$ cat config.mk
export PLATFORM = asap7
export DESIGN_NAME = recall_seq_engine
export DESIGN_NICKNAME = d
export VERILOG_FILES = /design/src/rtl/recall_pkg.sv /design/src/rtl/recall_lfsr.sv /design/src/rtl/recall_seq_engine.sv
export SDC_FILE = /design/constraint.sdc
export NUM_CORES = 1
export LEC_CHECK = 0
export BUFFER_PORTS_ARGS = -buffer_cell BUFx2_ASAP7_75t_R
export CORE_AREA = 2 2 16.8 17
export CORNER = TC
export DETAILED_ROUTE_END_ITERATION = 10
export DIE_AREA = 0 0 18.8 19
export PLACE_DENSITY_LB_ADDON = 0.08
export SLEW_MARGIN = 10
export SYNTH_ARGS = -nofsm -noshare
export SYNTH_HDL_FRONTEND = slang
export SYNTH_SLANG_ARGS = --single-unit
$ cat constraint.sdc
# times in ps, capacitances in fF
create_clock -name clk -period 1030 [get_ports clk]
set_input_delay 154.5 -clock clk [delete_from_list [all_inputs] [get_ports clk]]
set_output_delay 154.5 -clock clk [all_outputs]
set_load 1 [all_outputs]
$ cat src/rtl/recall_pkg.sv
// Shared types and constants for the recall sequence-memory game engine.
package recall_pkg;

    typedef enum logic [2:0] {
        S_IDLE  = 3'd0,
        S_GEN   = 3'd1,
        S_SHOW  = 3'd2,
        S_GAP   = 3'd3,
        S_INPUT = 3'd4
    } recall_state_t;

    // Galois taps for x^16+x^14+x^13+x^11+1 in right-shift form
    localparam logic [15:0] LFSR_SEED = 16'hACE1;
    localparam logic [15:0] LFSR_TAPS = 16'hB400;

    function automatic logic [2:0] recall_len(input logic [1:0] difficulty);
        return {1'b0, difficulty} + 3'd3;
    endfunction

endpackage

$ cat src/rtl/recall_lfsr.sv
// 16-bit Galois LFSR with enable; asynchronous reset returns it to the seed.
module recall_lfsr
    import recall_pkg::*;
(
    input  logic        clk,
    input  logic        reset,
    input  logic        en,
    output logic [15:0] value
);

    // Shift right, folding the taps in whenever a one falls out of bit 0
    always_ff @(posedge clk or posedge reset) begin
        if (reset) begin
            value <= LFSR_SEED;
        end else if (en) begin
            value <= {1'b0, value[15:1]} ^ (value[0] ? LFSR_TAPS : 16'h0000);
        end
    end

endmodule

$ cat src/rtl/recall_seq_engine.sv
// Sequence-memory game: generate, show on LEDs, then check switch presses.
// Optional input timeout in INPUT is enabled by defining RECALL_TIMEOUT_EN.
module recall_seq_engine
    import recall_pkg::*;
#(
    parameter int NUM_SW        = 10,
    parameter int MAX_LEN       = 8,
    parameter int SHOW_TICKS    = 25_000_000,
    parameter int SCORE_W       = 8,
    parameter int TIMEOUT_TICKS = 250_000_000
) (
    input  logic               clk,
    input  logic               reset,
    input  logic               start,
    input  logic [1:0]         difficulty,
    input  logic [NUM_SW-1:0]  sw,
    output logic [NUM_SW-1:0]  light,
    output logic [SCORE_W-1:0] score,
    output logic               success,
    output logic               fail,
    output logic               busy
);

    localparam int IDX_W  = $clog2(NUM_SW);
    localparam int POS_W  = $clog2(MAX_LEN);
    localparam int TICK_W = $clog2(SHOW_TICKS);
    localparam logic [TICK_W-1:0] SHOW_LAST = TICK_W'(SHOW_TICKS - 1);
    localparam logic [TICK_W-1:0] GAP_LAST  = TICK_W'(SHOW_TICKS / 2 - 1);

    function automatic logic [NUM_SW-1:0] onehot(input logic [IDX_W-1:0] idx);
        return {{(NUM_SW-1){1'b0}}, 1'b1} << idx;
    endfunction

    recall_state_t     state_r, state_nx_s;
    logic [POS_W-1:0]  pos_r, pos_nx_s, len_r;
    logic [TICK_W-1:0] tick_r, tick_nx_s;
    logic [IDX_W-1:0]  seq_r [MAX_LEN];
    logic [IDX_W-1:0]  last_r, gen_raw_s, gen_val_s;
    logic [NUM_SW-1:0] prev_sw_r, rise_s, want_s;
    logic [15:0]       lfsr_s;
    logic              last_pos_s, hit_s, pass_s, miss_s, to_hit_s;

    recall_lfsr u_lfsr (
        .clk   (clk),
        .reset (reset),
        .en    (1'b1),
        .value (lfsr_s)
    );

    assign gen_raw_s  = IDX_W'(lfsr_s % 16'(NUM_SW));
    assign rise_s     = sw & ~prev_sw_r;
    assign want_s     = onehot(seq_r[pos_r]);
    // want_s is one-hot, so equality also rules out a second rising bit
    assign hit_s      = (rise_s == want_s);
    assign last_pos_s = (pos_r == len_r - POS_W'(1));

    // Avoid an immediate repeat of the previous sequence entry
    always_comb begin
        gen_val_s = gen_raw_s;
        if (pos_r != {POS_W{1'b0}} && gen_raw_s == last_r) begin
            gen_val_s = (gen_raw_s == IDX_W'(NUM_SW - 1)) ? {IDX_W{1'b0}} : gen_raw_s + IDX_W'(1);
        end else begin
            gen_val_s = gen_raw_s;
        end
    end

`ifdef RECALL_TIMEOUT_EN
    localparam int TO_W = $clog2(TIMEOUT_TICKS);
    logic [TO_W-1:0] to_cnt_r;

    assign to_hit_s = (to_cnt_r == TO_W'(TIMEOUT_TICKS - 1));

    // Idle-input counter, restarted on entry and on every accepted press
    always_ff @(posedge clk or posedge reset) begin
        if (reset) begin
            to_cnt_r <= {TO_W{1'b0}};
        end else if (state_r != S_INPUT || (rise_s != {NUM_SW{1'b0}} && hit_s)) begin
            to_cnt_r <= {TO_W{1'b0}};
        end else begin
            to_cnt_r <= to_cnt_r + TO_W'(1);
        end
    end
`else
    assign to_hit_s = 1'b0;
`endif

    // Next-state, position and tick control
    always_comb begin
        state_nx_s = state_r;
        pos_nx_s   = pos_r;
        tick_nx_s  = tick_r;
        pass_s     = 1'b0;
        miss_s     = 1'b0;
        case (state_r)
            S_IDLE: begin
                if (start) begin
                    state_nx_s = S_GEN;
                    pos_nx_s   = {POS_W{1'b0}};
                end else begin
                    state_nx_s = S_IDLE;
                end
            end
            S_GEN: begin
                tick_nx_s = {TICK_W{1'b0}};
                if (last_pos_s) begin
                    state_nx_s = S_SHOW;
                    pos_nx_s   = {POS_W{1'b0}};
                end else begin
                    pos_nx_s = pos_r + POS_W'(1);
                end
            end
            S_SHOW: begin
                if (tick_r == SHOW_LAST) begin
                    state_nx_s = S_GAP;
                    tick_nx_s  = {TICK_W{1'b0}};
                end else begin
                    tick_nx_s = tick_r + TICK_W'(1);
                end
            end
            S_GAP: begin
                if (tick_r != GAP_LAST) begin
                    tick_nx_s = tick_r + TICK_W'(1);
                end else if (last_pos_s) begin
                    state_nx_s = S_INPUT;
                    pos_nx_s   = {POS_W{1'b0}};
                    tick_nx_s  = {TICK_W{1'b0}};
                end else begin
                    state_nx_s = S_SHOW;
                    pos_nx_s   = pos_r + POS_W'(1);
                    tick_nx_s  = {TICK_W{1'b0}};
                end
            end
            S_INPUT: begin
                if (rise_s != {NUM_SW{1'b0}}) begin
                    if (!hit_s) begin
                        miss_s     = 1'b1;
                        state_nx_s = S_IDLE;
                    end else if (last_pos_s) begin
                        pass_s     = 1'b1;
                        state_nx_s = S_IDLE;
                    end else begin
                        pos_nx_s = pos_r + POS_W'(1);
                    end
                end else if (to_hit_s) begin
                    miss_s     = 1'b1;
                    state_nx_s = S_IDLE;
                end else begin
                    state_nx_s = S_INPUT;
                end
            end
            default: begin
                state_nx_s = S_IDLE;
            end
        endcase
    end

    // Control state and registered outputs
    always_ff @(posedge clk or posedge reset) begin
        if (reset) begin
            state_r   <= S_IDLE;
            pos_r     <= {POS_W{1'b0}};
            tick_r    <= {TICK_W{1'b0}};
            len_r     <= {POS_W{1'b0}};
            prev_sw_r <= {NUM_SW{1'b0}};
            light     <= {NUM_SW{1'b0}};
            score     <= {SCORE_W{1'b0}};
            success   <= 1'b0;
            fail      <= 1'b0;
            busy      <= 1'b0;
        end else begin
            state_r   <= state_nx_s;
            pos_r     <= pos_nx_s;
            tick_r    <= tick_nx_s;
            prev_sw_r <= sw;
            if (state_r == S_IDLE && start) begin
                len_r <= POS_W'(recall_len(difficulty));
            end
            light   <= (state_nx_s == S_SHOW) ? onehot(seq_r[pos_nx_s]) : {NUM_SW{1'b0}};
            success <= pass_s;
            fail    <= miss_s;
            busy    <= (state_nx_s != S_IDLE);
            if (pass_s && !(&score)) begin
                score <= score + SCORE_W'(1);
            end
        end
    end

    // Sequence storage; contents are don't-care after reset
    always_ff @(posedge clk) begin
        if (state_r == S_GEN) begin
            seq_r[pos_r] <= gen_val_s;
            last_r       <= gen_val_s;
        end
    end

endmodule

$ cat asap7_excerpts/config.mk
# From asap7/config.mk (excerpt)
# The design's config.mk overrides what is set with ?=.
export DONT_USE_CELLS          = *x1p*_ASAP7* *xp*_ASAP7*
export DONT_USE_CELLS          += SDF* ICG*
export MIN_ROUTING_LAYER       ?= M2
export MIN_CLK_ROUTING_LAYER   ?= M4
export MAX_ROUTING_LAYER       ?= M7
$ cat asap7_excerpts/tech.lef
# From asap7/lef/asap7_tech_1x_201209.lef (excerpt)
LAYER M2
  TYPE ROUTING ;
  DIRECTION HORIZONTAL ;
  WIDTH 0.018 ;
  PITCH 0.045 0.036 ;
END M2
LAYER M3
  TYPE ROUTING ;
  DIRECTION VERTICAL ;
  PITCH 0.036 ;
  WIDTH 0.018 ;
END M3
LAYER M4
  TYPE ROUTING ;
  DIRECTION HORIZONTAL ;
  PITCH 0.048 ;
  WIDTH 0.024 ;
END M4
LAYER M5
  TYPE ROUTING ;
  DIRECTION VERTICAL ;
  PITCH 0.048 ;
  WIDTH 0.024 ;
END M5
LAYER M6
  TYPE ROUTING ;
  DIRECTION HORIZONTAL ;
  PITCH 0.064 ;
  WIDTH 0.032 ;
END M6
LAYER M7
  TYPE ROUTING ;
  DIRECTION VERTICAL ;
  PITCH 0.064 ;
  WIDTH 0.032 ;
  TYPE ROUTING ;
  DIRECTION VERTICAL ;
END M7
# From asap7/lef/asap7sc7p5t_28_R_1x_220121a.lef (excerpt)
SITE asap7sc7p5t
  CLASS CORE ;
  SIZE 0.054 BY 0.270 ;
END asap7sc7p5t
$ cat asap7_excerpts/setRC.tcl
# From asap7/setRC.tcl (excerpt)
# Resistance in kohm and capacitance in fF, per um of wire. Final timing uses extracted values instead.
set_layer_rc -layer M2 -resistance 4.62311E-02 -capacitance 1.84542E-01
set_layer_rc -layer M3 -resistance 3.63251E-02 -capacitance 1.53955E-01
set_layer_rc -layer M4 -resistance 2.03083E-02 -capacitance 1.89434E-01
set_layer_rc -layer M5 -resistance 1.93005E-02 -capacitance 1.71593E-01
set_layer_rc -layer M6 -resistance 1.18619E-02 -capacitance 1.76146E-01
set_layer_rc -layer M7 -resistance 1.25311E-02 -capacitance 1.47030E-01
set_wire_rc -signal -resistance 3.23151E-02 -capacitance 1.73323E-01
set_wire_rc -clock -resistance 5.13971E-02 -capacitance 1.44549E-01
$ cat asap7_excerpts/cells.lib
/* Excerpt of the cell library that the flow read, with its values unchanged. It holds, for a
   selection of cell families, the type with the most instances after synthesis (run 1). It also
   covers part of the worst setup path after synthesis (run 1). Some of that path's arcs have their
   delay table, with only the index points near the path's slews and loads. All files have the units
   and conditions of the first. Everything else is left out. */
/* asap7/lib/NLDM/asap7sc7p5t_INVBUF_RVT_TT_nldm_220122.lib.gz */
library (asap7sc7p5t_INVBUF_RVT_TT_nldm_211120) {
  delay_model : table_lookup;
  capacitive_load_unit (1,ff);
  leakage_power_unit : "1pW";
  time_unit : "1ps";
  voltage_unit : "1V";
  nom_temperature : 25;
  nom_voltage : 0.7;
  operating_conditions (PVT_0P7V_25C) {
    process : 1;
    temperature : 25;
    voltage : 0.7;
  }
  lu_table_template (delay_template_7x7_x1) {
    variable_1 : input_net_transition;
    variable_2 : total_output_net_capacitance;
  }
  cell (BUFx3_ASAP7_75t_R) {
    area : 0.08748;
    pin (Y) {
      direction : output;
      function : "A";
      timing () {
        related_pin : "A";
        timing_sense : positive_unate;
        timing_type : combinational;
        cell_fall (delay_template_7x7_x1) {
          index_1 ("10, 20, 40");
          index_2 ("5.76, 11.52, 23.04");
          values ( \
            "24.3236, 30.9962, 43.6936", \
            "27.9728, 34.4761, 47.1618", \
            "34.4179, 41.1153, 53.6814" \
          );
        }
      }
    }
    pin (A) {
      direction : input;
      capacitance : 0.62959;
    }
  }
  cell (INVx1_ASAP7_75t_R) {
    area : 0.04374;
    leakage_power () {
      value : 51.1588;
    }
    pin (Y) {
      direction : output;
      function : "!A";
    }
    pin (A) {
      direction : input;
      capacitance : 0.619928;
    }
  }
}
/* asap7/lib/NLDM/asap7sc7p5t_OA_RVT_TT_nldm_211120.lib.gz */
library (asap7sc7p5t_OA_RVT_TT_nldm_211120) {
  lu_table_template (delay_template_7x7_x1) {
    variable_1 : input_net_transition;
    variable_2 : total_output_net_capacitance;
  }
  cell (OA21x2_ASAP7_75t_R) {
    area : 0.10206;
    pin (Y) {
      direction : output;
      function : "(A1 * B) + (A2 * B)";
      timing () {
        related_pin : "A2";
        timing_sense : positive_unate;
        timing_type : combinational;
        cell_fall (delay_template_7x7_x1) {
          index_1 ("5, 10");
          index_2 ("1.44, 2.88, 5.76");
          values ( \
            "23.7496, 27.2029, 32.9431", \
            "25.1128, 28.5773, 34.3032" \
          );
        }
      }
    }
    pin (A1) {
      direction : input;
      capacitance : 0.554684;
    }
    pin (A2) {
      direction : input;
      capacitance : 0.584891;
    }
    pin (B) {
      direction : input;
      capacitance : 0.572654;
    }
  }
}
/* asap7/lib/NLDM/asap7sc7p5t_SEQ_RVT_TT_nldm_220123.lib */
library (asap7sc7p5t_SEQ_RVT_TT_nldm_220123) {
  lu_table_template (delay_template_7x7) {
    variable_1 : input_net_transition;
    variable_2 : total_output_net_capacitance;
  }
  cell (DFFASRHQNx1_ASAP7_75t_R) {
    area : 0.37908;
    leakage_power () {
      value : 288.555;
    }
    pin (QN) {
      direction : output;
      function : "IQN";
      timing () {
        related_pin : "CLK";
        timing_sense : non_unate;
        timing_type : rising_edge;
        cell_fall (delay_template_7x7) {
          index_1 ("5, 10");
          index_2 ("1.44, 2.88, 5.76, 11.52");
          values ( \
            "58.133, 67.2161, 80.6453, 102.26", \
            "59.8579, 68.9454, 82.3745, 103.994" \
          );
        }
      }
    }
    pin (CLK) {
      direction : input;
      capacitance : 0.462899;
    }
    pin (D) {
      direction : input;
      capacitance : 0.561679;
    }
    pin (RESETN) {
      direction : input;
      capacitance : 0.73979;
    }
    pin (SETN) {
      direction : input;
      capacitance : 1.07945;
    }
    ff (IQN,IQNN) {
      clear : "!SETN";
      clocked_on : "CLK";
      next_state : "!D";
      preset : "!RESETN";
    }
  }
}
/* asap7/lib/NLDM/asap7sc7p5t_SIMPLE_RVT_TT_nldm_211120.lib.gz */
library (asap7sc7p5t_SIMPLE_RVT_TT_nldm_211120) {
  lu_table_template (delay_template_7x7_x1) {
    variable_1 : input_net_transition;
    variable_2 : total_output_net_capacitance;
  }
  cell (AND3x1_ASAP7_75t_R) {
    area : 0.08748;
    leakage_power () {
      value : 100.76;
    }
    pin (Y) {
      direction : output;
      function : "(A * B * C)";
    }
    pin (A) {
      direction : input;
      capacitance : 0.589755;
    }
    pin (B) {
      direction : input;
      capacitance : 0.553015;
    }
    pin (C) {
      direction : input;
      capacitance : 0.55229;
    }
  }
  cell (AND5x1_ASAP7_75t_R) {
    area : 0.11664;
    pin (Y) {
      direction : output;
      function : "(A * B * C * D * E)";
      timing () {
        related_pin : "E";
        timing_sense : positive_unate;
        timing_type : combinational;
        cell_rise (delay_template_7x7_x1) {
          index_1 ("5, 10");
          index_2 ("5.76, 11.52, 23.04");
          values ( \
            "60.6385, 84.1885, 129.857", \
            "61.6169, 85.1596, 130.832" \
          );
        }
      }
    }
    pin (A) {
      direction : input;
      capacitance : 0.515454;
    }
    pin (B) {
      direction : input;
      capacitance : 0.467662;
    }
    pin (C) {
      direction : input;
      capacitance : 0.466734;
    }
    pin (D) {
      direction : input;
      capacitance : 0.468173;
    }
    pin (E) {
      direction : input;
      capacitance : 0.505024;
    }
  }
  cell (NAND2x1_ASAP7_75t_R) {
    area : 0.08748;
    leakage_power () {
      value : 91.2355;
    }
    pin (Y) {
      direction : output;
      function : "(!A) + (!B)";
    }
    pin (A) {
      direction : input;
      capacitance : 0.990183;
    }
    pin (B) {
      direction : input;
      capacitance : 0.990331;
    }
  }
  cell (NAND3x1_ASAP7_75t_R) {
    area : 0.16038;
    pin (Y) {
      direction : output;
      function : "(!A) + (!B) + (!C)";
      timing () {
        related_pin : "C";
        timing_sense : negative_unate;
        timing_type : combinational;
        cell_rise (delay_template_7x7_x1) {
          index_1 ("20, 40");
          index_2 ("5.76, 11.52");
          values ( \
            "40.2917, 63.1723", \
            "47.869, 70.7125" \
          );
        }
      }
    }
    pin (A) {
      direction : input;
      capacitance : 1.29358;
    }
    pin (B) {
      direction : input;
      capacitance : 1.26033;
    }
    pin (C) {
      direction : input;
      capacitance : 1.208;
    }
  }
}
# Word level (Yosys, flattened, before mapping)

Memory sizes are Yosys's and may differ from the RTL's.
Index checks and enable logic that the tools add are counted.

$add $sub $neg: 6
$mul: 0
Divide/modulo/power cells: 1
$lt $le $gt $ge: 0
Equality and inequality tests: 11
Shift-type cells: 2
Mux-type cells: 32
Bitwise operators: 3
Reduce and logical (&&, ||, !) cells: 10

Operators with widths:

| kind                                                                      | number |
|---|---|
| 25-bit one-hot mux with 3 select lines                                    | 1 |
| 25-bit two-way mux                                                        | 2 |
| 3-bit two-way mux                                                         | 13 |
| 25-bit by 1-bit adder with 25-bit output, second input constant           | 1 |
| 25-bit == test, second input constant                                     | 1 |
| 25-bit by 24-bit inequality test with 1-bit output, second input constant | 1 |
| 1-bit by 4-bit << shifter with 10-bit output, first input constant        | 2 |
| 16-bit by 4-bit remainder unit with 16-bit output, second input constant  | 1 |
| 16-bit two-way mux                                                        | 1 |
| 15-bit by 16-bit XOR with 16-bit output                                   | 1 |
| 3-bit one-hot mux with 5 select lines                                     | 1 |
| 3-bit one-hot mux with 4 select lines                                     | 1 |
| 10-bit bitwise AND                                                        | 1 |
| 10-bit == test                                                            | 1 |
| 1-bit two-way mux                                                         | 10 |
| 10-bit two-way mux                                                        | 1 |
| 10-bit NOT                                                                | 1 |
| 10-bit nonzero test                                                       | 1 |
| 3-bit by 2-bit == test with 1-bit output, second input constant           | 3 |
| 3-bit nonzero test                                                        | 3 |
| 8-bit by 1-bit adder with 8-bit output, second input constant             | 1 |
| 4-bit two-way mux                                                         | 2 |
| 8-bit AND reduction                                                       | 1 |
| 4-bit by 1-bit adder with 4-bit output, second input constant             | 1 |
| 11 further kinds                                                          | 13 |

Register bits after elaboration: 85
Latch bits: 0
RAM bits: 32
Bits in read-only memories: 0
Output and inout bits: 21
Memories kept: 1

Memory list:

| name  | depth | bits a word | read ports | clocked after Yosys merged registers in | wr ports | line                    | source |
|---|---|---|---|---|---|---|---|
| seq_r | 8     | 4           | 2          | 0                                       | 1        | recall_seq_engine.sv:37 | `logic [IDX_W-1:0] seq_r [MAX_LEN];` |

# Logic depth before layout (Yosys ltp)

Gate-level depths: netlist (run 1).
An unclocked memory read counts as a cell.

Depth in word-level cells: 9
Mapped depth: 22

# Hierarchy

Synthesis (run 1) repeated with hierarchy kept, for this count alone.

Cells, all modules: 995
Area total of the unflattened synthesis: 129.893 um2

By module, submodules not included:

| module            | instances | cells an instance | area each (um2) |
|---|---|---|---|
| recall_seq_engine | 1         | 923               | 119.104 |
| recall_lfsr       | 1         | 72                | 10.789 |

# Worst setup path before layout (run 1)

No wires, ideal clock.

Path kind: flip-flop to flip-flop
From: register u_lfsr.value[12]
To: memory seq_r[1][1] in the netlist's numbering
Arrival: 721.6 ps
Required time: 1010.0 ps
Path slack: 288.3 ps
Cell stages (with the launch flop): 19
Cells stage by stage: DFFASRHQNx1 > BUFx2 > OA211x2 > AO221x1 > AO221x1 > MAJx2 > OA21x2 > AO22x1 > BUFx3 > AND2x2 > OR4x1 > NAND3x1 > OA22x2 > AND5x1 > AND5x1 > OR3x1 > OA31x2 > AND5x2 > OA31x2

Longest elaborated chain between the ends: 4
Elaborated cells between the ends (all ways): 7

Ends and longest elaborated chain:

| what                                                           | line                                             | source |
|---|---|---|
| start, declared                                                | recall_lfsr.sv:8                                 | `output logic [15:0] value` |
| start signal, assigned                                         | recall_lfsr.sv:16                                | `value <= {1'b0, value[15:1]} ^ (value[0] ? LFSR_TAPS : 16'h0000);` |
| 16-bit by 4-bit remainder unit with 16-bit output *            | recall_seq_engine.sv:50                          | `assign gen_raw_s = IDX_W'(lfsr_s % 16'(NUM_SW));` |
| 4-bit by 1-bit adder with 4-bit output (tied with other cells) | recall_seq_engine.sv:61                          | `gen_val_s = (gen_raw_s == IDX_W'(NUM_SW - 1)) ? {IDX_W{1'b0}} : gen_raw_s + IDX_W'(1);` |
| 4-bit two-way mux / 1-bit logical AND (equally long branches)  | recall_seq_engine.sv:61, recall_seq_engine.sv:60 |  |
| 4-bit two-way mux *                                            | recall_seq_engine.sv:60                          | `if (pos_r != {POS_W{1'b0}} && gen_raw_s == last_r) begin` |
| end, declared                                                  | recall_seq_engine.sv:37                          |  |

Every way passes the cells marked *; elsewhere a longest branch is shown, timed or not.

# Worst setup path in the final report (run 1)

From: register u_lfsr.value[15]
To: memory seq_r[7][3] in the netlist's numbering

The elaborated chain is that of the path after synthesis.

# The excerpt's cells in the synthesized netlist (run 1)

Cells by type:

| library cell                  | number | area (um2) |
|---|---|---|
| INVx1                         | 86     | 3.762 |
| NAND2x1                       | 84     | 7.348 |
| DFFASRHQNx1                   | 81     | 30.705 |
| AND3x1                        | 80     | 6.998 |
| OA21x2                        | 24     | 2.449 |
| AND5x1                        | 6      | 0.700 |
| NAND3x1                       | 5      | 0.802 |
| BUFx3                         | 5      | 0.437 |
| types not in the excerpt (42) | 575    | 74.125 |
| all cells                     | 946    | 127.327 |

# Cell delays on the worst setup path before layout (run 1)

No wires, ideal clock.

Path kind: flip-flop to flip-flop
Launch clock arrival: 0.0 ps

Arcs:

| library cell | pins      | edge in and out | input slew (ps) | load capacitance (fF) | cell delay (ps) | output arrival (ps) |
|---|---|---|---|---|---|---|
| DFFASRHQNx1  | CLK to QN | rise to fall    | 0.0             | 3.82                  | 69.9            | 69.9 |
| BUFx2        | A to Y    | fall to fall    | 44.1            | 5.29                  | 38.8            | 108.7 |
| OA211x2      | B to Y    | fall to fall    | 22.9            | 0.48                  | 38.6            | 147.3 |
| AO221x1      | C to Y    | fall to fall    | 12.3            | 1.27                  | 33.9            | 181.2 |
| AO221x1      | A2 to Y   | fall to fall    | 16.0            | 1.97                  | 37.8            | 219.0 |
| MAJx2        | C to Y    | fall to fall    | 20.6            | 0.58                  | 29.7            | 248.7 |
| OA21x2       | A2 to Y   | fall to fall    | 9.6             | 1.43                  | 25.0            | 273.6 |
| AO22x1       | A1 to Y   | fall to fall    | 12.2            | 1.09                  | 28.9            | 302.5 |
| BUFx3        | A to Y    | fall to fall    | 13.7            | 6.53                  | 26.6            | 329.1 |
| AND2x2       | B to Y    | fall to fall    | 19.2            | 0.57                  | 22.2            | 351.3 |
| OR4x1        | D to Y    | fall to fall    | 7.5             | 3.25                  | 49.3            | 400.6 |
| NAND3x1      | C to Y    | fall to rise    | 31.2            | 7.81                  | 52.7            | 453.2 |
| OA22x2       | B2 to Y   | rise to rise    | 82.5            | 0.51                  | 33.4            | 486.6 |
| AND5x1       | E to Y    | rise to rise    | 9.7             | 2.08                  | 46.5            | 533.1 |
| AND5x1       | C to Y    | rise to rise    | 28.1            | 1.91                  | 47.8            | 580.9 |
| OR3x1        | A to Y    | rise to rise    | 26.9            | 1.06                  | 20.6            | 601.5 |
| OA31x2       | A3 to Y   | rise to rise    | 13.0            | 3.73                  | 33.2            | 634.7 |
| AND5x2       | B to Y    | rise to rise    | 23.3            | 7.17                  | 52.5            | 687.2 |
| OA31x2       | A2 to Y   | rise to rise    | 41.1            | 0.56                  | 34.5            | 721.6 |

Arrival: 721.6 ps
Required time: 1010.0 ps
Path slack: 288.3 ps

==> results of run 1 <==
==> Yosys cell counts, drive strengths merged <==
cell type  count  area, sq um
OR4           21         2.14
AND5           7        0.991
OA221          1        0.233
AND4          30         3.06
INV           89         3.95
AOI221         5         1.02
OA21          24         2.45
OAI22          2        0.292
OA22           2        0.292
OR2           27         2.36
AND2          48         4.26
XOR2           7         1.12
BUF           52         4.24
OAI21         22         2.57
AO21          35         3.08
NOR2          45         3.94
OR3           63         5.51
AOI211        16         2.80
TIEHI          1       0.0437
DFFHQN        36         10.5
AO32           7        0.816
AOI21         10         1.17
AOI22          2        0.292
AO31          31         7.23
OA211         32         3.73
AND3          81         7.10
NAND3          5        0.802
DFFASRHQN     81         30.7
AO33           1        0.146
OR5           11         1.28
MAJ            2        0.262
NOR3           6        0.962
AO22           6        0.787
AO222          1        0.175
OA31          18         3.94
NAND2         84         7.35
AO221         13         1.90
XNOR2         18         2.90
AO211          4        0.933
==> sequential cells by signal (all words and copies together), names as in the netlist, 3 cells and up <==
name / flops
state_r: 3
seq_r: 32
light: 10
prev_sw_r: 10
pos_r: 3
last_r: 4
len_r: 3
u_lfsr.value: 16
tick_r: 25
score: 8
==> power by group <==
| part | total, W | switching, W | internal (W) |
|---|---|---|---|
| registers | 0.000187 | 0.0000304 | 0.000156 |
| logic | 0.000278 | 0.000147 | 0.000131 |
| clock network | 0.000153 | 0.0000594 | 0.0000935 |
| total | 0.000617 | 0.000236 | 0.000381 |
==> how the worst max path moves through the flow <==
stage	depth (start not counted)	to	from
after global routing	17	seq_r[7][3]$_DFFE_PP_	u_lfsr.value[15]$_DFF_PP1_
after detailed placement	17	seq_r[7][3]$_DFFE_PP_	u_lfsr.value[15]$_DFF_PP1_
after CTS	17	seq_r[7][3]$_DFFE_PP_	u_lfsr.value[15]$_DFF_PP1_
after global placement	17	seq_r[7][3]$_DFFE_PP_	u_lfsr.value[15]$_DFF_PP1_
final	17	seq_r[7][3]$_DFFE_PP_	u_lfsr.value[15]$_DFF_PP1_
after floorplan	18	seq_r[1][1]$_DFFE_PP_	u_lfsr.value[12]$_DFF_PP0_
==> layout make-up <==
cell class              count  area [sq um]
inverters                  89          3.97
flip-flops and latches    117          41.2
repair buffers             38          2.81
clock inverters             9         0.773
multi-input cells         687          77.9
fillers                  1160          77.1
tie cells                  81          3.54
well taps                 108          3.15
clock buffers              23          4.51
==> placed cells by master, fill, tap and decap left out, drive strengths merged, types with 6 or more instances in the layout <==
master | Yosys | routed
NAND2 | 84 | 84
NOR3 | 6 | 6
OR2 | 27 | 27
NOR2 | 45 | 45
AOI21 | 10 | 10
OR5 | 11 | 11
XOR2 | 7 | 7
AO21 | 35 | 35
AND2 | 48 | 48
AND4 | 30 | 30
OA31 | 18 | 18
AO22 | 6 | 6
OA211 | 32 | 32
OR4 | 21 | 21
AND5 | 7 | 7
OR3 | 63 | 63
AOI211 | 16 | 16
AO32 | 7 | 7
OA21 | 24 | 24
AO221 | 13 | 13
OAI21 | 22 | 22
INV | 89 | 98
AND3 | 81 | 81
BUF | 52 | 61
AO31 | 31 | 31
DFFASRHQN | 81 | 81
TIEHI | 1 | 81
XNOR2 | 18 | 18
DFFHQN | 36 | 36
==> through the flow <==
| step | cell area (sq um) | utilization | setup WS [ps] | total power (W) |
|---|---|---|---|---|
| floorplan | 131 | - | 288 | 0.000436 |
| global placement | 133 | 0.617 | 142 | 0.000465 |
| detailed placement | 133 | 0.617 | 136 | 0.000466 |
| CTS | 138 | 0.641 | 131 | 0.000618 |
| global route | 138 | 0.641 | 92.1 | 0.000640 |
| finish | 138 | 0.641 | 121 | 0.000617 |
==> routing by layer <==
metal | routed length, microns | vias up | track usage
M1 | - | 3510 | -
M2 | 966 | 4986 | 0.190
M3 | 1160 | 440 | 0.155
M4 | 177 | 28 | 0.0191
M5 | 30 | 0 | 0.0152
M6 | 0 | 0 | 0
M7 | 0 | - | 0
==> cells by family (layout without fill, tap and decap cells) <==
kind of cell,Yosys count,count (layout),share of synthesized area
AOI/OAI and AO/OA,232,232,0.266
other,1,81,0.000344
and+or+nand+nor,428,428,0.312
buffers and inverters,141,159,0.0644
adders and majority gates,2,2,0.00206
xor gates and xnor gates,25,25,0.0316
DFF,117,117,0.324
==> PnR_summary.wiki, run 1 <==
{| class="wikitable"
! Metric !! Value
|-
| Kind of start point of the critical path || flop
|-
| Routed wirelength normalized by instance count || 2.02 microns
|-
| Path category of the worst min-delay check || reg2reg
|-
| Outcome || finished clean
|-
| Sequential element share of the synthesized area || 0.324
|-
| IO buf count || 35
|-
| Via count of the first global-routing pass || 7823
|-
| CP Max Fanout || 12
|-
| Count of different cell masters after synthesis || 50
|-
| Final weighted congestion in routability-driven placement || 0.560
|-
| Post-synthesis instance total || 946
|-
| Fin nets || 1046
|-
| Number of diodes || 0
|-
| Initial Util || 0.592
|-
| Worst IR Drop VDD || roughly 1800 uV
|-
| Hold Vio Cnt, Final || 0
|-
| Die area || 357 sq um
|-
| Worst path required time || 1107 ps
|-
| Slew at the pin closest to its max-slew limit || 200 ps
|-
| Root Buffer || BUFx4_ASAP7_75t_R
|-
| Area of the core || approximately 210 sq um
|-
| R2r worst-path depth || 17
|-
| Ports || 36
|-
| Instance count along the most critical hold path || 1
|-
| Launch instance of the worst min-delay path || score[7]$_DFFE_PP0P_
|-
| Final antenna-violating net count || 0
|-
| Flip-flop and latch count after synthesis || 117
|-
| Instance count after placement with tap cells included || 1120
|-
| Num CTS Buffers || 17
|-
| Post-CTS clock slew at the launch and capture registers of the worst setup and hold paths || 14 ps
|-
| Global-route wire length before repair || 3780 microns
|-
| Critical Path Max Stage Delay || 92 ps
|-
| Highest achievable clock rate || about 1100 MHz
|-
| DRC Markers || 0
|-
| Post-route insts no fill || between 1000 and 1500
|-
| Vert. Die Dim || 19 microns
|-
| Worst path buffer plus inverter count || 1
|-
| Synthesis Warnings || 1
|-
| CTS hold repair buffers || 0
|-
| Kind of critical path || reg2reg
|-
| Row count || 54
|-
| Endpoint of the worst hold-timing path || score[7]$_DFFE_PP0P_
|-
| Pleak || 113 nW
|-
| Clock latency at the later pin of the worst-skew pair || between 80 and 90 ps
|-
| Count of buffers added by post-CTS timing repair for setup || 0
|-
| Num Clock Sinks || 117
|-
| Max Root-Sink Buffers || 2
|-
| Cell type group with the largest total delay on the critical path || compound AO/OA/AOI/OAI gates
|-
| Detail-routed via count per cell || ~8
|-
| Highest-delay cell along the critical path || DFFASRHQNx1_ASAP7_75t_R
|-
| Clock H-tree levels || 4
|-
| Startpoint of the most critical register-to-register path || u_lfsr.value[15]$_DFF_PP1_
|-
| GRT Residual Overflow || 0
|-
| Relative slew margins || 0.376
|-
| Routed wire length || 2330 microns
|-
| Reg-to-Reg End || seq_r[7][3]$_DFFE_PP_
|-
| Power per standard cell area || 4480 nW/um^2
|-
| Number of DRC markers in iteration 0 || 324
|-
| Arrival time worst endpoint || around 990 ps
|-
| Worst clock skew on the final layout || ~5.5 ps
|-
| Crit. End Element || flop
|-
| Number of maximum-capacitance violations || 0
|-
| First drt pass iteration count || 4
|-
| Final cycle utilization of the critical path || 0.882
|-
| Number of resized instances in the post-cts repair step || 0
|-
| Area overhead of the layout relative to synthesis || 8.26%
|-
| Worst hold-check slack || 59.0 ps
|-
| Die W || 18.8 microns
|-
| Tmin final || approximately 900 ps
|-
| Final number of max-transition violations || 0
|-
| Setup repair after global routing missed its margin || no
|-
| Cell area after technology mapping || 127 sq um
|-
| Cell Chain, Critical Path || INVx1 > OA211x2 > AO221x1 > AO221x1 > MAJx2 > OA21x2 > AO22x1 > AO33x2 > AOI211x1 > AND4x1 > AOI22x1 > AO222x2 > OR3x1 > OA31x2 > XOR2x2 > OR5x1 > AO31x2
|-
| Setup TNS Final || 0 ps
|-
| Fraction of layout cells with a size suffix above 1 || 0.280
|-
| TritonCTS clock tree || built
|-
| Total routing resource utilization after global routing || 0.0780
|-
| Pin count of the biggest net entering global routing || 61
|-
| Reg2reg setup slack || 121 ps
|-
| Crit-path most repeated cell || AO221x1_ASAP7_75t_R
|-
| Mean instance size in the synthesized netlist || 0.135 sq um
|-
| Estimated wirelength of the detail-placed design || 1720 microns
|-
| Vias post-DR || 8964
|-
| # setup viols final || 0
|}
Power figures use the tool's default switching activity.
==> run 2: changes to the inputs <==
--- a/config.mk
+++ b/config.mk
@@ -6,10 +6,10 @@
 export NUM_CORES = 1
 export LEC_CHECK = 0
 export BUFFER_PORTS_ARGS = -buffer_cell BUFx2_ASAP7_75t_R
-export CORE_AREA = 2 2 16.8 17
+export CORE_AREA = 2 2 19.7 14.6
 export CORNER = TC
 export DETAILED_ROUTE_END_ITERATION = 10
-export DIE_AREA = 0 0 18.8 19
+export DIE_AREA = 0 0 21.7 16.6
 export PLACE_DENSITY_LB_ADDON = 0.08
 export SLEW_MARGIN = 10
 export SYNTH_ARGS = -nofsm -noshare
==> run 2 against run 1 <==
Net effect: final cell count decreased by 1.2%; design area fell by 0.16%; clock-buffer cell count rose by 8; utilization decreased by 1.2 points; clock skew is 0.64 ps lower; non-clock buffer count rose by 2; maximum frequency fell by 1.1%; hold slack better by 1.0 ps.
==> PnR_summary.wiki, run 2 (synthesized netlist as in run 1, its figures left out) <==
{| class="wikitable"
! Metric !! Value
|-
| Outcome || finished clean
|-
| Area overhead of the layout relative to synthesis || 8.08%
|-
| Number of diodes || 0
|-
| IO buf count || 35
|-
| Crit. Startpoint || u_lfsr.value[15]$_DFF_PP1_
|-
| Combinational cell fraction of total power || 0.455
|-
| Flop pwr share || 0.296
|-
| Root Buffer || BUFx4_ASAP7_75t_R
|-
| Die W || 21.7 microns
|-
| Fill cell instance count of the final layout || 1221
|-
| Pin count of the biggest net entering global routing || 48
|-
| Clock H-tree levels || 4
|-
| Row count || 46
|-
| Instance count after placement with tap cells included || between 1000 and 1500
|-
| Kind of critical path || reg2reg
|-
| Slew at the pin closest to its max-slew limit || 185 ps
|-
| M3 wire length || 1090 microns
|-
| Kind of start point of the critical path || flop
|-
| DRC Markers || 0
|-
| Startpoint of the most critical register-to-register path || u_lfsr.value[15]$_DFF_PP1_
|-
| Flip-flop count of the largest register, all copies and words added || 32
|-
| Via count of the first global-routing pass || 7943
|-
| Final worst-path setup slack || 111 ps
|-
| Setup repair after global routing missed its margin || no
|-
| Area of the core || 219 sq um
|-
| Worst clock skew on the final layout || slightly below 5 ps
|-
| Path category of the worst min-delay check || reg2reg
|-
| Detail-routed via count per cell || just over 8
|-
| Area of all sequential standard cells || 41.2 sq um
|-
| Vert. Die Dim || roughly 17 microns
|-
| Num CTS Buffers || 17
|-
| CP Max Fanout || 12
|-
| Highest-delay cell along the critical path || DFFASRHQNx1_ASAP7_75t_R
|-
| Vias post-DR || 9385
|-
| Crit-path most repeated cell || AO221x1_ASAP7_75t_R
|-
| Fraction of layout cells with a size suffix above 1 || 0.281
|-
| Critical Path Max Stage Delay || roughly 90 ps
|-
| Highest achievable clock rate || roughly 1100 MHz
|-
| Crit. End Element || flop
|-
| Most flop-heavy register || seq_r
|-
| Ports || 36
|-
| Reg2reg setup slack || 111 ps
|-
| Final number of max-transition violations || 0
|-
| Fraction of power consumed by the clock network || 0.249
|-
| Number of maximum-capacitance violations || 0
|-
| Clock latency at the later pin of the worst-skew pair || 85 ps
|-
| Post-route insts no fill || 1138
|-
| Max Root-Sink Buffers || 2
|-
| Fin nets || 1048
|-
| Post-CTS clock slew at the launch and capture registers of the worst setup and hold paths || 13 ps
|-
| Top library cells by usage in the layout, fill and taps aside || 85 x INVx1_ASAP7_75t_R, 84 x NAND2x1_ASAP7_75t_R, 81 x DFFASRHQNx1_ASAP7_75t_R, 81 x TIEHIx1_ASAP7_75t_R, 80 x AND3x1_ASAP7_75t_R
|-
| Tmin final || roughly 920 ps
|-
| Routed M4 length || 270 microns
|-
| Total routing resource utilization after global routing || 0.0842
|-
| Cell Chain, Critical Path || INVx1 > OA211x2 > AO221x1 > AO221x1 > MAJx2 > OA21x2 > AO22x1 > AO33x2 > AOI211x1 > AND4x1 > AOI22x1 > AO222x2 > OR3x1 > OA31x2 > XOR2x2 > OR5x1 > AO31x2
|-
| Initial Util || 0.582
|-
| Arrival time worst endpoint || around 1000 ps
|-
| Setup TNS Final || 0 ps
|-
| TritonCTS clock tree || built
|-
| Global-route wire length before repair || a little over 4000 microns
|-
| Hold Vio Cnt, Final || 0
|-
| Power dissipated by switching net loads || about 0.00024 W
|-
| Die area || 360 sq um
|-
| Total power of the final layout || between 0.0006 and 0.0007 W
|-
| Internal power consumption || 0.000390 W
|-
| Most common cell after layout, fill and taps aside || INVx1_ASAP7_75t_R
|-
| Power per standard cell area || ~4600 nW/um^2
|-
| Final weighted congestion in routability-driven placement || 0.578
|-
| Largest registers || seq_r x32, tick_r x25, u_lfsr.value x16
|-
| # setup viols final || 0
|-
| M2 Wirelength || between 1000 and 1500 microns
|-
| Area used by multi-input combinational logic || roughly 78 sq um
|-
| Routed wire length || 2550 microns
|-
| Relative slew margins || 0.422
|-
| Worst path required time || 1108 ps
|-
| Worst IR Drop VDD || 1690 uV
|-
| GRT Residual Overflow || 0
|-
| Num Clock Sinks || 117
|-
| First drt pass iteration count || 4
|-
| Final cycle utilization of the critical path || 0.893
|-
| Count of buffers added by post-CTS timing repair for setup || 0
|-
| Estimated wirelength of the detail-placed design || 1880 microns
|-
| CTS hold repair buffers || 0
|-
| Switching Fraction || 0.378
|-
| Launch instance of the worst min-delay path || score[7]$_DFFE_PP0P_
|-
| Number of DRC markers in iteration 0 || 273
|-
| Post-layout utilization of the core || 0.629
|-
| Final antenna-violating net count || 0
|-
| Number of resized instances in the post-cts repair step || 0
|-
| Post-place setup slack || between 100 and 150 ps
|-
| Routed wirelength normalized by instance count || 2.24 microns
|-
| Pleak || around 110 nW
|}
==> run 2: changes by cell type in the layout (fill, tap and decap cells not counted), sizes merged <==
cell / change
BUF: +10
INV: -8
==> run 2: cell type report <==
type,instances,share of cell area
Multi-Input combinational cell,687,0.566
Sequential cell,117,0.299
Clock buffer,31,0.0382
Inverter,89,0.0289
Tie cell,81,0.0257
Timing Repair Buffer,40,0.0217
Tap cell,92,0.0195
Clock inverter,1,0.000530
==> run 2: path summary, 6_finish.rpt <==
path                            cells after the start                   endpoint
worst max-delay path                               17      seq_r[7][3]$_DFFE_PP_
worst min-delay path                                1       score[7]$_DFFE_PP0P_
worst max register to register                     17      seq_r[7][3]$_DFFE_PP_
worst min register to register                      1       score[7]$_DFFE_PP0P_
max in group asynchronous                           3  u_lfsr.value[5]$_DFF_PP1_
min in group asynchronous                           2     prev_sw_r[0]$_DFF_PP0_
==> run 2: worst max-delay path, delay by kind of cell, from the launching register on <==
family	cells	cell delay (ps)
AOI/OAI and AO/OA	11	501
and+or+nand+nor	3	184
DFF	1	92
buffers and inverters	1	60
xor gates and xnor gates	1	36
adders and majority gates	1	31
==> run 2: layer usage <==
metal  GRT usage  share of wire  vias to the layer above
M2         0.233           0.45                     5220
M7             0              0                        -
M1             -              -                     3515
M5        0.0178          0.018                        0
M6             0              0                        0
M3         0.137           0.43                      605
M4        0.0242           0.11                       45
==> run 2: per-stage QoR <==
step	area (sq um)	hold WS, ps
after floorplan	131	56.9
after global placement	132	59.1
after detailed placement	132	60.1
after CTS	138	59.6
after global routing	138	62.0
final	138	60.0
==> run 2: power groups by stage <==
stage          clock (W)  sequential (W)  combinational, W
2_1_floorplan          0        0.000181          0.000255
3_3_place_gp           0        0.000188          0.000281
4_1_cts         0.000157        0.000186          0.000284
3_5_place_dp           0        0.000188          0.000283
5_1_grt         0.000162        0.000188          0.000300
6_report        0.000156        0.000186          0.000285
==> run 3: changes to the inputs <==
--- a/config.mk
+++ b/config.mk
@@ -6,12 +6,14 @@
 export NUM_CORES = 1
 export LEC_CHECK = 0
 export BUFFER_PORTS_ARGS = -buffer_cell BUFx2_ASAP7_75t_R
-export CORE_AREA = 2 2 19.7 14.6
+export CORE_AREA = 2 2 19.9 14.8
 export CORNER = TC
 export DETAILED_ROUTE_END_ITERATION = 10
-export DIE_AREA = 0 0 21.7 16.6
+export DIE_AREA = 0 0 21.9 16.8
 export PLACE_DENSITY_LB_ADDON = 0.08
 export SLEW_MARGIN = 10
 export SYNTH_ARGS = -nofsm -noshare
 export SYNTH_HDL_FRONTEND = slang
+export SYNTH_HIERARCHICAL = 1
+export SYNTH_MINIMUM_KEEP_SIZE = 0
 export SYNTH_SLANG_ARGS = --single-unit
==> run 3 against run 2 <==
Net effect: clock-buffer cell count fell by 8; hold slack improved by 0.44 ps; combinational power rose by 150%; design area rose by 1.7%; power rose by 74%; setup slack improved by 24 ps; via count fell by 0.76%; sequential cell count did not move; synthesized cell count rose by 5.2%; die area rose by 2.1%; maximum frequency rose by 2.7%; largest cell class unchanged.
==> PnR_summary.wiki, run 3 <==
{| class="wikitable"
! Metric !! Value
|-
| Outcome || finished clean
|-
| Fraction of synthesized cell area taken by the top area cell type || 0.236
|-
| Routed wirelength normalized by instance count || 2.14 microns
|-
| Largest registers || seq_r x32, tick_r x25, u_lfsr/value x16
|-
| Number of diodes || 0
|-
| DRC Markers || 0
|-
| Setup repair after global routing missed its margin || no
|-
| Final weighted congestion in routability-driven placement || 0.571
|-
| Via count of the first global-routing pass || 7986
|-
| Clock latency at the later pin of the worst-skew pair || 85 ps
|-
| Flip-flop count of the largest register, all copies and words added || 32
|-
| Hold Vio Cnt, Final || 0
|-
| M3 wire length || approximately 1100 microns
|-
| Fin nets || 1092
|-
| Area used by multi-input combinational logic || between 70 and 80 sq um
|-
| Kind of critical path || reg2reg
|-
| Arrival time worst endpoint || 959 ps
|-
| Num CTS Buffers || 17
|-
| Top library cells by usage in the layout, fill and taps aside || 111 x INVx1_ASAP7_75t_R, 91 x NAND2x1_ASAP7_75t_R, 86 x TIEHIx1_ASAP7_75t_R, 81 x DFFASRHQNx1_ASAP7_75t_R, 77 x AND2x2_ASAP7_75t_R
|-
| Root Buffer || BUFx4_ASAP7_75t_R
|-
| Num Clock Sinks || 117
|-
| Library cell with the largest summed area after synthesis || DFFASRHQNx1_ASAP7_75t_R
|-
| Post-synthesis instance total || ~1000
|-
| Post-layout utilization of the core || 0.632
|-
| Vias post-DR || a little over 9000
|-
| Vert. Die Dim || 16.8 microns
|-
| Most flop-heavy register || seq_r
|-
| Tmin final || 896 ps
|-
| First drt pass iteration count || 4
|-
| Setup TNS Final || 0 ps
|-
| Final antenna-violating net count || 0
|-
| Row count || 46
|-
| Worst path buffer plus inverter count || 2
|-
| Pleak || 103 nW
|-
| Post-CTS clock slew at the launch and capture registers of the worst setup and hold paths || 15 ps
|-
| Sequential element share of the synthesized area || 0.317
|-
| R2r worst-path depth || 19
|-
| CP Max Fanout || 18
|-
| Count of buffers added by post-CTS timing repair for setup || 0
|-
| Cell Chain, Critical Path || INVx1 > OA211x2 > OR3x1 > AND2x2 > OR3x1 > AND2x2 > OR4x1 > OR4x1 > OR3x1 > AO21x1 > NOR2x1 > AO21x1 > INVx1 > AND2x2 > OR3x1 > OA211x2 > NOR2x1 > AND3x1 > AND3x1
|-
| Worst IR Drop VDD || just under 4000 uV
|-
| Slew at the pin closest to its max-slew limit || 213 ps
|-
| Worst path required time || between 1000 and 1500 ps
|-
| Power per standard cell area || 7780 nW/um^2
|-
| Share of flip-flops with an asynchronous set or reset after synthesis || 0.692
|-
| Area overhead of the layout relative to synthesis || 7.70%
|-
| Fraction of layout cells with a size suffix above 1 || 0.296
|-
| Cell area after technology mapping || 130 sq um
|-
| Pin count of the biggest net entering global routing || 66
|-
| Dominant cells by area after synthesis || DFFASRHQNx1_ASAP7_75t_R 24%, DFFHQNx1_ASAP7_75t_R 8.1%, NAND2x1_ASAP7_75t_R 6.1%
|-
| Flip-flop and latch count after synthesis || ~120
|-
| Max Root-Sink Buffers || 2
|-
| Path category of the worst min-delay check || reg2reg
|-
| Mean instance size in the synthesized netlist || 0.131 sq um
|-
| Ports || 36
|-
| Relative slew margins || 0.334
|-
| GRT Residual Overflow || 0
|-
| Routed wire length || 2530 microns
|-
| Number of maximum-capacitance violations || 0
|-
| Final number of max-transition violations || 0
|-
| Critical Path Stages || 19
|-
| M2 Wirelength || 1160 microns
|-
| Library cell with the highest instance count after synthesis || INVx1_ASAP7_75t_R
|-
| Area of the core || 221 sq um
|-
| Final cycle utilization of the critical path || 0.869
|-
| Highest-delay cell along the critical path || DFFASRHQNx1_ASAP7_75t_R
|-
| Detail-routed via count per cell || 7.88
|-
| Critical Path Max Stage Delay || 110 ps
|-
| Routed M4 length || about 250 microns
|-
| Synthesis Warnings || 33
|-
| Fill cell instance count of the final layout || roughly 1200
|-
| Cell type group with the largest total delay on the critical path || simple AND/OR/NAND/NOR gates
|-
| # setup viols final || 0
|-
| IO buf count || 35
|-
| Crit-path most repeated cell || OR3x1_ASAP7_75t_R
|-
| Number of DRC markers in iteration 0 || approximately 180
|-
| Initial Util || 0.587
|-
| TritonCTS clock tree || built
|-
| Count of different cell masters after synthesis || between 40 and 50
|-
| Die W || 21.9 microns
|-
| Kind of start point of the critical path || flop
|-
| CTS hold repair buffers || 0
|-
| Instance count along the most critical hold path || 1
|-
| Highest achievable clock rate || 1120 MHz
|-
| Commonest register cell after synthesis || DFFASRHQNx1_ASAP7_75t_R
|-
| Area of all sequential standard cells || 41.2 sq um
|-
| Number of resized instances in the post-cts repair step || 0
|-
| Total routing resource utilization after global routing || 0.0821
|-
| Crit. End Element || flop
|-
| Worst clock skew on the final layout || approximately 6.4 ps
|-
| Die area || approximately 370 sq um
|-
| Global-route wire length before repair || 4030 microns
|-
| Most frequent cells after synthesis || 111 x INVx1_ASAP7_75t_R, 91 x NAND2x1_ASAP7_75t_R, 81 x DFFASRHQNx1_ASAP7_75t_R
|-
| Clock H-tree levels || 4
|-
| Most common cell after layout, fill and taps aside || INVx1_ASAP7_75t_R
|-
| Estimated wirelength of the detail-placed design || 1890 microns
|}
[run 3: cells by family (layout without fill, tap and decap cells)]
family / Yosys count / count (layout) / synth area share
other: 2 / 86 / 0.000673
buffers and inverters: 172 / 183 / 0.0771
AND/OR/NAND/NOR: 429 / 429 / 0.306
AO/OA/AOI/OAI: 253 / 253 / 0.271
flip-flops: 117 / 117 / 0.317
XOR/XNOR: 22 / 22 / 0.0277
[run 3: report_power, final]
group / switching (W) / internal [W] / leakage [nW]
Combinational: 0.000410 / 0.000292 / 72.7
Clock: 0.0000609 / 0.000108 / 8.58
Sequential: 0.0000430 / 0.000174 / 21.6
Total: 0.000513 / 0.000574 / 103
[run 3: stage by stage]
stage | area, sq um | worst slack (ps) | cells | hold WS [ps] | power (W)
2_1_floorplan | 134 | 241 | 1079 | 56.5 | 0.000866
3_3_place_gp | 134 | 152 | 1150 | 60.3 | 0.000913
3_5_place_dp | 134 | 146 | 1150 | 60.4 | 0.000914
4_1_cts | 140 | 143 | 1182 | 60.5 | 0.00108
5_1_grt | 140 | 99.7 | 1182 | 64.2 | 0.00113
6_report | 140 | 134 | 1182 | 60.5 | 0.00109
[run 3: final timing paths]
| kind | startpoint | endpoint | slack, ps |
|---|---|---|---|
| setup / recovery | pos_r[0]$_DFF_PP0_ | light[9]$_DFF_PP0_ | 134 |
| hold / removal | score[7]$_DFFE_PP0P_ | score[7]$_DFFE_PP0P_ | 60 |
| setup reg to reg | pos_r[0]$_DFF_PP0_ | light[9]$_DFF_PP0_ | 134 |
| hold reg to reg | score[7]$_DFFE_PP0P_ | score[7]$_DFFE_PP0P_ | 60 |
| max in group asynchronous | reset | u_lfsr/value[7]$_DFFE_PP1P_ | 843 |
| min in group asynchronous | reset | u_lfsr/value[12]$_DFFE_PP0P_ | 107 |
[run 3: layout make-up]
| class | count | area share |
|---|---|---|
| clock inverters | 9 | 0.00521 |
| inverters | 114 | 0.0364 |
| repair buffers | 37 | 0.0195 |
| tie cells | 86 | 0.0269 |
| flip-flops and latches | 117 | 0.295 |
| multi-input cells | 704 | 0.562 |
| clock buffers | 23 | 0.0366 |
| well taps | 92 | 0.0192 |
[run 3: metal layers]
layer  up-vias  part of all wire  global-route usage
M2        5155              0.46               0.228
M5           0             0.012              0.0129
M4          33             0.098              0.0220
M6           0                 0                   0
M1        3586                 -                   -
M3         540              0.43               0.139
M7           -                 0                   0
